--- config.mk ---
export PLATFORM = ihp-sg13g2
export DESIGN_NAME = btn_debounce_op
export DESIGN_NICKNAME = d
export VERILOG_FILES = /design/src/rtl/btn_debounce_op.sv
export SDC_FILE = /design/constraint.sdc
export NUM_CORES = 1
export LEC_CHECK = 0
export BUFFER_PORTS_ARGS = -buffer_cell sg13g2_buf_2
export CAP_MARGIN = 5
export CORE_ASPECT_RATIO = 1.4
export CORE_MARGIN = 20
export CORE_UTILIZATION = 45
export CTS_BUF_LIST = sg13g2_buf_16
export CTS_CLUSTER_SIZE = 4
export DETAILED_ROUTE_END_ITERATION = 16
export PLACE_DENSITY = 0.73
export REMOVE_ABC_BUFFERS = 1
export SYNTH_ARGS = -nofsm -noshare
export SYNTH_HDL_FRONTEND = slang
export SYNTH_SLANG_ARGS = --single-unit
--- constraint.sdc ---
create_clock -name clk -period 3.4 [get_ports clk]
set_input_delay 0.17 -clock clk [delete_from_list [all_inputs] [get_ports clk]]
set_output_delay 0.17 -clock clk [all_outputs]
set_load 0.1 [all_outputs]
--- src/rtl/btn_debounce_op.sv ---
// rtl/btn_debounce_op.sv - two-button synchronizer + debounce FSMs feeding ALU op select
// Optional auto-repeat on press pulses when BTN_REPEAT_EN is defined.
module btn_debounce_op #(
  parameter int DEBOUNCE_CYCLES = 250000,
  parameter int REPEAT_CYCLES   = 6250000
) (
  input  logic       clk,
  input  logic       rst_n,
  input  logic       btn1_raw,
  input  logic       btn2_raw,
  output logic       btn1_db,
  output logic       btn2_db,
  output logic       press1,
  output logic       press2,
  output logic [1:0] op,
  output logic       op_chg
);

  localparam int MAXC = (DEBOUNCE_CYCLES > REPEAT_CYCLES) ? DEBOUNCE_CYCLES : REPEAT_CYCLES;
  localparam int CW   = $clog2(MAXC + 1);
  localparam logic [CW-1:0] DB_LAST = CW'(DEBOUNCE_CYCLES - 1);

  typedef enum logic [1:0] {RELEASED, WAIT_PRESS, PRESSED, WAIT_RELEASE} state_t;

  // Index 0 is button 1, index 1 is button 2.
  logic [1:0]    raw, sync1, sync2;
  state_t        state    [2];
  state_t        state_nx [2];
  logic [CW-1:0] cnt      [2];
  logic [CW-1:0] cnt_nx   [2];
  logic [1:0]    db, db_nx, press, press_nx;
  logic [1:0]    op_nx;
`ifdef BTN_REPEAT_EN
  localparam logic [CW-1:0] RPT_LAST = CW'(REPEAT_CYCLES - 1);
  logic [CW-1:0] rpt    [2];
  logic [CW-1:0] rpt_nx [2];
`endif

  assign raw = {btn2_raw, btn1_raw};

  always_ff @(posedge clk) begin
    if (!rst_n) begin
      sync1  <= 2'b11;
      sync2  <= 2'b11;
      db     <= 2'b11;
      press  <= 2'b00;
      op     <= 2'b11;
      op_chg <= 1'b0;
      for (int i = 0; i < 2; i++) begin
        state[i] <= RELEASED;
        cnt[i]   <= '0;
`ifdef BTN_REPEAT_EN
        rpt[i]   <= '0;
`endif
      end
    end else begin
      sync1  <= raw;
      sync2  <= sync1;
      db     <= db_nx;
      press  <= press_nx;
      op     <= op_nx;
      op_chg <= (op_nx != op);
      for (int i = 0; i < 2; i++) begin
        state[i] <= state_nx[i];
        cnt[i]   <= cnt_nx[i];
`ifdef BTN_REPEAT_EN
        rpt[i]   <= rpt_nx[i];
`endif
      end
    end
  end

  always_comb begin
    for (int i = 0; i < 2; i++) begin
      state_nx[i] = state[i];
      cnt_nx[i]   = cnt[i];
      db_nx[i]    = db[i];
      press_nx[i] = 1'b0;
`ifdef BTN_REPEAT_EN
      rpt_nx[i]   = '0;
`endif
      case (state[i])
        RELEASED: begin
          if (!sync2[i]) begin
            state_nx[i] = WAIT_PRESS;
            cnt_nx[i]   = CW'(1);
          end
        end
        WAIT_PRESS: begin
          if (sync2[i]) begin
            state_nx[i] = RELEASED;
            cnt_nx[i]   = '0;
          end else if (cnt[i] >= DB_LAST) begin
            state_nx[i] = PRESSED;
            cnt_nx[i]   = '0;
            db_nx[i]    = 1'b0;
            press_nx[i] = 1'b1;
          end else begin
            cnt_nx[i] = cnt[i] + CW'(1);
          end
        end
        PRESSED: begin
          if (sync2[i]) begin
            state_nx[i] = WAIT_RELEASE;
            cnt_nx[i]   = CW'(1);
          end else begin
`ifdef BTN_REPEAT_EN
            // Repeat counter only advances while held; any other state clears it.
            if (rpt[i] >= RPT_LAST) begin
              press_nx[i] = 1'b1;
              rpt_nx[i]   = '0;
            end else begin
              rpt_nx[i] = rpt[i] + CW'(1);
            end
`endif
          end
        end
        WAIT_RELEASE: begin
          if (!sync2[i]) begin
            state_nx[i] = PRESSED;
            cnt_nx[i]   = '0;
          end else if (cnt[i] >= DB_LAST) begin
            state_nx[i] = RELEASED;
            cnt_nx[i]   = '0;
            db_nx[i]    = 1'b1;
          end else begin
            cnt_nx[i] = cnt[i] + CW'(1);
          end
        end
        default: begin
          state_nx[i] = RELEASED;
          cnt_nx[i]   = '0;
        end
      endcase
    end
    op_nx = {db_nx[0], db_nx[1]};
  end

  assign btn1_db = db[0];
  assign btn2_db = db[1];
  assign press1  = press[0];
  assign press2  = press[1];

endmodule

==> reports/results.ini, run 1 <==
[logic_synthesis]
yosys-top-cells-count = dfrbpq_1 (49), o21ai_1 (31), a21oi_1 (28)
synthCells = 329
seq_area_frac_synth = 0.478
yosys_warnings = 1
synthDistinctLibCells = 30
synthesis.area_um2 = 5020
synth_area_leaders = dfrbpq_1 (48%), o21ai_1 (5.6%), nand4_1 (5.2%), a21oi_1 (5.1%), nand3_1 (4.9%)
synth-seq-cells = 49
syn_area_per_cell_um2 = 15.2
synth.top_cell.area_share = 0.478
yosysTopAreaCell = dfrbpq_1
synthFlopType = dfrbpq_1
yosysMostFrequentCell = dfrbpq_1

[worst_setup_path]
endpoint_kind = flop
startpoint_type = flop
path_class = flop to flop
path_common_cell = buf_1
slowest_delay_ns = 0.29
worstPathRequired_ns = 3.43
path_buf_inv = 2
critPathArrivalTime_ns = 1.70
crit_path_cell_trace = xnor2_1 -> nand3_1 -> a221oi_1 -> buf_1 -> buf_1 -> nand4_1 -> o21ai_1
cp_max_fo = 8
cp_top_family = buffers and inverters
cp_slowest_cell = xnor2_1

[grt]
track_usage = 0.0561
grt_overflow = 0
grt_pass1_vias = 2199
grt_max_degree = 9
grtUsagemetal2 = 0.173
grt_use_metal3 = 0.0636
grt_pass1_wl_mm = 13.4
antenna_found_initial = 0
globalRoutemetal4Util = 0
busiest_layer = Metal2

[clock_tree]
postCtsSetupBuffers = 0
clk_latency_ns = 0.16
cts-buffers-inserted = 9
postCtsResizedCells = 0
clkSlewWorstSetupHoldPaths_ns = 0.02
cts_max_level = 3
cts_root_buffer = buf_16
cts_sinks = 49
cts_tree = built
cts_max_path_buffers = 2
cts_hold_buf = 0

[detailed_routing]
vias = 2395
dr.pass1.iters = 4
via_per_inst = 5.94
wl_per_cell_um = 20.3
drt-total-wl_mm = 8.16
drt_iter0_markers = 140
ant_nets = 0
drc_errors = 0

[finish]
fin_nets = 402
multi_input_area_um2 = 2320
seq_area_um2 = 2400
syn_to_final_growth_pct = 16.5
final_core_util = 0.544
drive_above_1_share = 0.0496
n_antenna_cell = 0
fill_cells = 618

[timing]
maxClockFrequency_mhz = 602
final.setup_skew_ns = 0.00290
worstMarginPinSlew_ns = 0.458
finalMaxSlewViolations = 0
setup_viol = 0
fin_setup_tns_ns = 0
hold_viol = 0
rsz0062_at_grt = false
max_slew_margin = 0.817
period_needed_ns = 1.66
period_share = 0.488
drv_fanout = 0

[place]
place_congestion = 0.453
portBuffers = 10
hpwl_mm = 6.13

[power_and_ir_drop]
p_per_area_nw_per_um2 = 243
leakage_nw = 328
vdd_drop_max_v = 0.00384

[worst_hold_path]
hold_path.class = input port to flop

[floorplan]
tap-cell-count = 0
core_um2 = 10700
die_x_um = 129
initial_core_util = 0.467
fp.dieArea_um2 = 21300
chipHeight_um = 165
ioPinCount = 11
num_rows = 32

[status]
status = finished clean

[run]
cap_violations = 0

power breakdown:
part / internal, mW / switching [mW]
sequential: 0.783 / 0.00527
clock: 0.391 / 0.178
combinational: 0.0138 / 0.0479
layout make-up:
cell class,instances,share of cell area
sequential,49,0.411
timing repair buffer,24,0.0329
multi-input combinational,242,0.398
clock buffer,9,0.0699
clock inverter,7,0.00652
inverter,23,0.0214
tie,49,0.0609
cells in the final DEF, fill, tap and decap left out:
cell type / Yosys / layout
nor3_1: 16 / 16
o21ai_1: 31 / 31
or2_1: 5 / 5
nor2b_1: 5 / 5
nand2_1: 22 / 22
nand3_1: 27 / 27
a21oi_1: 28 / 28
a21o_1: 2 / 2
dfrbpq_1: 49 / 49
nand2b_1: 8 / 8
mux2_1: 1 / 1
a21oi_2: 1 / 1
buf_2: 1 / 10
xnor2_1: 4 / 4
a22oi_1: 3 / 3
nand3b_1: 8 / 8
xor2_1: 6 / 6
nor4_1: 6 / 6
nand4_1: 24 / 24
and2_1: 10 / 10
nor2_1: 25 / 25
and3_1: 3 / 3
and4_1: 1 / 1
buf_1: 9 / 14
tiehi: 1 / 49
or4_1: 4 / 4
a221oi_1: 2 / 2
buf_16: 0 / 9
inv_1: 23 / 30
routing by layer:
layer   wire [um]  share of wire  vias to the layer above
Metal1          -              -                     1299
Metal2       5240           0.64                     1038
Metal3       2630           0.32                       58
Metal4        295          0.036                        0
Metal5          0              0                        -
cells by family (layout without fill, tap and decap cells):
| group | count (synthesis) | after routing | share of synthesized area |
|---|---|---|---|
| AND/OR/NAND/NOR | 164 | 164 | 0.304 |
| AO/OA/AOI/OAI | 67 | 67 | 0.127 |
| flip-flops | 49 | 49 | 0.478 |
| buffers and inverters | 37 | 63 | 0.0568 |
| XOR/XNOR | 10 | 10 | 0.0289 |
| other | 1 | 49 | 0.00145 |
| multiplexers | 1 | 1 | 0.00362 |
state kept, by name, indices dropped and copies added (netlist names):
signal  flops
press       2
cnt        36
sync2       2
db          1
sync1       2
op_chg      1
state       4
op          1
final timing paths:
| kind | cells after the start | from | end | slack (ns) |
|---|---|---|---|---|
| setup / recovery | 7 | state[0][3]$_SDFFE_PN0P_ | cnt[0][28]$_SDFFE_PN0P_ | 1.74 |
| setup reg to reg | 7 | state[0][3]$_SDFFE_PN0P_ | cnt[0][28]$_SDFFE_PN0P_ | 1.74 |
| hold reg to reg | 1 | sync1[0]$_SDFF_PN1_ | sync2[0]$_SDFF_PN1_ | 0.27 |
| hold / removal | 2 | btn1_raw | sync1[0]$_SDFF_PN1_ | 0.17 |
through the flow:
step | cell area (um2) | total power, mW | hold slack (ns) | instances | worst slack, ns
after global placement | 5400 | 0.855 | 0.255 | 387 | 1.85
after CTS | 5840 | 1.43 | 0.164 | 403 | 1.79
final | 5840 | 1.42 | 0.172 | 403 | 1.74
after detailed placement | 5400 | 0.856 | 0.260 | 387 | 1.80
after floorplan | 5210 | 0.839 | 0.235 | 363 | 1.65
after global routing | 5840 | 1.46 | 0.172 | 403 | 1.60
Power figures use the tool's default switching activity.
==> run 2, diff against run 1 <==
==> constraint.sdc (replaced) <==
create_clock -name clk -period 1.7 [get_ports clk]
set_input_delay 0.085 -clock clk [delete_from_list [all_inputs] [get_ports clk]]
set_output_delay 0.085 -clock clk [all_outputs]
set_load 0.1 [all_outputs]
==> reports/results.ini, run 2 (synthesis gave the netlist of run 1 again) <==
[timing]
final.setup_skew_ns = 0.00170  ; was 0.00290 ns
period_share = 0.883  ; was 0.488
worst_slack_ns = 0.199  ; was 1.74 ns
period_needed_ns = 1.50  ; was 1.66 ns
maxClockFrequency_mhz = 666  ; was 602 MHz
worstMarginPinSlew_ns = 0.444  ; was 0.458 ns
setup_viol = 0  ; unchanged
finalMaxSlewViolations = 0  ; unchanged
max_slew_margin = 0.823  ; was 0.817
hold_viol = 0  ; unchanged
drv_fanout = 0  ; unchanged
rsz0062_at_grt = false  ; unchanged

[power_and_ir_drop]
vdd_drop_max_v = 0.00487  ; was 0.00384 V
leakage_nw = 328  ; about the same
p_per_area_nw_per_um2 = 482  ; was 243 nW/um2

[worst_setup_path]
cp_max_fo = 8  ; unchanged
reg2reg_from = cnt[0][36]$_SDFFE_PN0P_  ; was state[0][3]$_SDFFE_PN0P_
path_class = flop to flop  ; unchanged
r2r_slack_ns = 0.20  ; was 1.74 ns
worstPathRequired_ns = 1.73  ; was 3.43 ns
ff2ff_path_depth = 6  ; was 7
critPathArrivalTime_ns = 1.53  ; was 1.70 ns
endpoint_kind = flop  ; unchanged
rr_endpoint = cnt[0][33]$_SDFFE_PN0P_  ; was cnt[0][28]$_SDFFE_PN0P_
startpoint_type = flop  ; unchanged

[detailed_routing]
ant_nets = 0  ; unchanged
dr.pass1.iters = 4  ; unchanged
drc_errors = 0  ; unchanged
vias = 2460  ; was 2,395
wl_per_cell_um = 19.6  ; was 20.3 um
via_per_inst = 6.04  ; was 5.94
drt_iter0_markers = 167  ; was 140
drt-total-wl_mm = 7.99  ; was 8.16 mm

[place]
place_congestion = 0.453  ; unchanged
post-place-ws_ns = 0.211  ; was 1.80 ns
dp.cells = 391  ; was 387
hpwl_mm = 6.02  ; was 6.13 mm
portBuffers = 10  ; unchanged

[finish]
final_cell_mix = dfrbpq_1 (49), tiehi (49), o21ai_1 (31)  ; unchanged
largest_register = cnt  ; unchanged
drive_above_1_share = 0.0516  ; was 0.0496
n_antenna_cell = 0  ; unchanged
largest_register_ffs = 36  ; unchanged
fill_cells = 615  ; was 618
fin_nets = 406  ; was 402
syn_to_final_growth_pct = 17.1  ; was 16.5%
fin_cells = 407  ; was 403
reg.largest.list = cnt: 36 flops, state: 4 flops  ; unchanged

[run]
cap_violations = 0  ; unchanged

[grt]
grt_pass1_wl_mm = 13.4  ; about the same
antenna_found_initial = 0  ; unchanged
grt_max_degree = 9  ; unchanged
grt_pass1_vias = 2358  ; was 2,199
track_usage = 0.0553  ; was 0.0561
grt_overflow = 0  ; unchanged

[floorplan]
ioPinCount = 11  ; unchanged
num_rows = 32  ; unchanged
fp.dieArea_um2 = 21300  ; unchanged
initial_core_util = 0.467  ; unchanged
die_x_um = 129  ; unchanged
chipHeight_um = 165  ; unchanged
core_um2 = 10700  ; unchanged
tap-cell-count = 0  ; unchanged

[clock_tree]
cts_hold_buf = 0  ; unchanged
cts_max_path_buffers = 2  ; unchanged
clk_latency_ns = 0.16  ; about the same
clkSlewWorstSetupHoldPaths_ns = 0.02  ; about the same
cts-buffers-inserted = 9  ; unchanged
cts_root_buffer = buf_16  ; unchanged
cts_max_level = 3  ; unchanged
cts_tree = built  ; unchanged
postCtsResizedCells = 0  ; unchanged
postCtsSetupBuffers = 0  ; unchanged
cts_sinks = 49  ; unchanged

[worst_hold_path]
hold_path.startpoint = btn1_raw  ; unchanged
min_path_cells = 2  ; unchanged
hold_path.class = input port to flop  ; unchanged
whs_endpoint = sync1[0]$_SDFF_PN1_  ; unchanged

[status]
status = finished clean  ; unchanged

run 2: changes by cell type in the layout (fill, tap and decap cells not counted):
cell	change
buf_1	+3
buf_2	+1
run 2: final cells by class:
cell class / count / area, um2 / share of cell area
clock inverters: 7 / 38.1 / 0.00649
inverters: 23 / 125 / 0.0213
multi-input cells: 242 / 2320 / 0.396
tie cells: 49 / 356 / 0.0605
flip-flops and latches: 49 / 2400 / 0.409
repair buffers: 28 / 223 / 0.0380
clock buffers: 9 / 408 / 0.0695
run 2: worst max path at each step:
stage                            startpoint                 endpoint  slack (ns)
global route        cnt[0][36]$_SDFFE_PN0P_  cnt[0][33]$_SDFFE_PN0P_        0.01
CTS                 cnt[0][36]$_SDFFE_PN0P_  cnt[0][28]$_SDFFE_PN0P_        0.20
detailed placement  cnt[0][36]$_SDFFE_PN0P_  cnt[0][28]$_SDFFE_PN0P_        0.21
global placement    cnt[0][36]$_SDFFE_PN0P_  cnt[0][25]$_SDFFE_PN0P_        0.27
finish              cnt[0][36]$_SDFFE_PN0P_  cnt[0][33]$_SDFFE_PN0P_        0.20
floorplan           cnt[0][31]$_SDFFE_PN0P_  cnt[0][28]$_SDFFE_PN0P_       -0.05
run 2: stage by stage:
step	hold WS (ns)	area [um2]	setup TNS, ns	util	total power [mW]
after floorplan	0.150	5210	-0.548	-	1.68
after global placement	0.250	5430	0	0.505	1.71
after detailed placement	0.249	5430	0	0.505	1.71
after CTS	0.0703	5880	0	0.547	2.86
after global routing	0.0733	5880	0	0.547	2.91
final	0.0810	5880	0	0.547	2.83
run 2: per-layer routing:
metal,vias up,wire (um),track usage
Metal1,1307,-,-
Metal2,1083,4400,0.144
Metal3,70,3250,0.0835
Metal4,0,342,0
Metal5,-,0,0
run 2: critical path: stages (launching register included):
cell,delay (ns)
dfrbpq_1,0.21
nor3_1,0.12
nand3_1,0.15
a221oi_1,0.43
buf_1,0.23
nand4_1,0.16
o21ai_1,0.07
run 2: where the power goes:
group	total, mW	internal, mW	switching [mW]
registers	1.58	1.57	0.0114
clock network	1.13	0.781	0.350
logic	0.124	0.0288	0.0955
total	2.83	2.38	0.457
==> run 3, diff against run 2 <==
--- a/config.mk
+++ b/config.mk
@@ -9,11 +9,11 @@
 export CAP_MARGIN = 5
 export CORE_ASPECT_RATIO = 1.4
 export CORE_MARGIN = 20
-export CORE_UTILIZATION = 45
+export CORE_UTILIZATION = 48
 export CTS_BUF_LIST = sg13g2_buf_16
 export CTS_CLUSTER_SIZE = 4
 export DETAILED_ROUTE_END_ITERATION = 16
-export PLACE_DENSITY = 0.73
+export PLACE_DENSITY = 0.77
 export REMOVE_ABC_BUFFERS = 1
 export SYNTH_ARGS = -nofsm -noshare
 export SYNTH_HDL_FRONTEND = slang
==> reports/results.ini, run 3 (synthesis gave the netlist of run 1 again) <==
[status]
status = finished clean  ; unchanged

[finish]
fin_area_um2 = 5870  ; was 5880 um2
largest_register_ffs = 36  ; unchanged
reg.largest.list = cnt: 36 flops, state: 4 flops  ; unchanged
syn_to_final_growth_pct = 17.1  ; about the same
seq_area_um2 = 2400  ; unchanged
largest_register = cnt  ; unchanged
final_cell_mix = dfrbpq_1 (49), tiehi (49), o21ai_1 (31)  ; unchanged
fill_cells = 551  ; was 615
multi_input_area_um2 = 2320  ; unchanged
drive_above_1_share = 0.0491  ; was 0.0516
n_antenna_cell = 0  ; unchanged
fin_nets = 406  ; unchanged

[detailed_routing]
wl_metal2_mm = 4.81  ; was 4.40 mm
wl_metal4_um = 307  ; was 342 um
wl_metal3_mm = 2.82  ; was 3.25 mm
drt-total-wl_mm = 7.94  ; was 7.99 mm
wl_per_cell_um = 19.5  ; was 19.6 um
via_per_inst = 5.97  ; was 6.04
drc_errors = 0  ; unchanged
ant_nets = 0  ; unchanged
vias = 2429  ; was 2,460
drt_iter0_markers = 131  ; was 167
top_layer = Metal4  ; unchanged
dr.pass1.iters = 4  ; unchanged

[clock_tree]
cts_tree = built  ; unchanged
clkSlewWorstSetupHoldPaths_ns = 0.02  ; about the same
clk_latency_ns = 0.16  ; about the same
cts_sinks = 49  ; unchanged
cts-buffers-inserted = 9  ; unchanged
cts_hold_buf = 0  ; unchanged
cts_max_path_buffers = 2  ; unchanged
cts_root_buffer = buf_16  ; unchanged
postCtsSetupBuffers = 0  ; unchanged
cts_max_level = 3  ; unchanged
postCtsResizedCells = 0  ; unchanged

[grt]
antenna_found_initial = 0  ; unchanged
grt_max_degree = 9  ; unchanged
grt_pass1_wl_mm = 13.3  ; was 13.4 mm
grt_pass1_vias = 2239  ; was 2,358
track_usage = 0.0570  ; was 0.0553
grt_overflow = 0  ; unchanged

[timing]
maxClockFrequency_mhz = 694  ; was 666 MHz
finalMaxSlewViolations = 0  ; unchanged
setup_viol = 0  ; unchanged
drv_fanout = 0  ; unchanged
hold_viol = 0  ; unchanged
rsz0062_at_grt = false  ; unchanged
worstMarginPinSlew_ns = 0.513  ; was 0.444 ns
period_needed_ns = 1.44  ; was 1.50 ns
period_share = 0.847  ; was 0.883
fin_setup_tns_ns = 0  ; unchanged
max_slew_margin = 0.796  ; was 0.823
final.setup_skew_ns = 0.00462  ; was 0.00170 ns

[power_and_ir_drop]
vdd_drop_max_v = 0.00447  ; was 0.00487 V
p_clk_frac = 0.398  ; was 0.399
leakage_nw = 288  ; was 328 nW
power_switching_share = 0.161  ; about the same
p_per_area_nw_per_um2 = 482  ; about the same
combPwrFrac = 0.045  ; was 0.044
power_frac_seq = 0.557  ; about the same
switchingPower_uw = 456  ; was 457 uW
power.internal_mw = 2.38  ; about the same
power_mw = 2.83  ; about the same

[worst_setup_path]
cp_max_fo = 8  ; unchanged
endpoint_kind = flop  ; unchanged
cp_slowest_cell = a221oi_1  ; unchanged
critPathArrivalTime_ns = 1.47  ; was 1.53 ns
path_buf_inv = 1  ; unchanged
crit_path_cell_trace = nor3_1 -> nand3_1 -> a221oi_1 -> buf_1 -> nand4_1 -> o21ai_1  ; unchanged
worstPathRequired_ns = 1.73  ; about the same
startpoint_type = flop  ; unchanged
slowest_delay_ns = 0.38  ; was 0.43 ns
path_class = flop to flop  ; unchanged
cp_top_family = compound AO/OA/AOI/OAI gates  ; unchanged

[place]
place_congestion = 0.477  ; was 0.453
place_area_um2 = 5430  ; about the same
portBuffers = 10  ; unchanged
hpwl_mm = 6.04  ; was 6.02 mm

[floorplan]
fp.dieArea_um2 = 20300  ; was 21,300 um2
chipHeight_um = 161  ; was 165 um
tap-cell-count = 0  ; unchanged
initial_core_util = 0.498  ; was 0.467
die_x_um = 126  ; was 129 um
num_rows = 31  ; was 32
core_um2 = 10100  ; was 10,700 um2
ioPinCount = 11  ; unchanged

[worst_hold_path]
hold_path.class = input port to flop  ; unchanged

[run]
cap_violations = 0  ; unchanged

==> run 3: cell types whose count changed in the layout (fill, tap and decap cells not counted) <==
cell and change:
buf_2 -1, buf_1 +1
==> run 3: worst reg2reg max path, delay by kind of cell, from the launching register on <==
| family | cells | stage delay, ns |
|---|---|---|
| AOI/OAI and AO/OA | 2 | 0.44 |
| and+or+nand+nor | 3 | 0.41 |
| buffers and inverters | 1 | 0.24 |
| DFF | 1 | 0.21 |
==> run 3: worst paths after layout <==
kind / startpoint / slack, ns / end / cells past startpoint
worst max register to register: cnt[0][31]$_SDFFE_PN0P_ / 0.26 / cnt[0][28]$_SDFFE_PN0P_ / 6
worst min-delay path: btn1_raw / 0.08 / sync1[0]$_SDFF_PN1_ / 2
worst min register to register: sync1[1]$_SDFF_PN1_ / 0.26 / sync2[1]$_SDFF_PN1_ / 1
worst max-delay path: cnt[0][31]$_SDFFE_PN0P_ / 0.26 / cnt[0][28]$_SDFFE_PN0P_ / 6
==> run 3: area by class of cell <==
| type | instances | share of cell area |
|---|---|---|
| clock buffer | 9 | 0.0695 |
| sequential | 49 | 0.409 |
| inverter | 23 | 0.0213 |
| tie | 49 | 0.0605 |
| multi-input combinational | 242 | 0.396 |
| clock inverter | 7 | 0.00649 |
| timing repair buffer | 28 | 0.0377 |
==> run 3: power groups by stage <==
stage | Sequential (mW) | Combinational, mW | Clock [mW]
final | 1.58 | 0.127 | 1.13
after global routing | 1.58 | 0.137 | 1.20
after CTS | 1.58 | 0.125 | 1.15
after detailed placement | 1.59 | 0.124 | 0
after global placement | 1.59 | 0.122 | 0
after floorplan | 1.63 | 0.0456 | 0
==> run 3: metrics by stage <==
stage,worst slack [ns],hold WS (ns),instances,utilization
6_report,0.259,0.0838,407,0.583
5_1_grt,0.133,0.0796,407,0.583
4_1_cts,0.259,0.0701,407,0.583
3_5_place_dp,0.294,0.251,391,0.539
3_3_place_gp,0.311,0.249,391,0.539
2_1_floorplan,-0.0482,0.150,363,-
==> run 3: routing by layer <==
layer / GRT usage / vias up
Metal1: - / 1314
Metal2: 0.167 / 1052
Metal3: 0.0725 / 63
Metal4: 0 / 0
Metal5: 0 / -
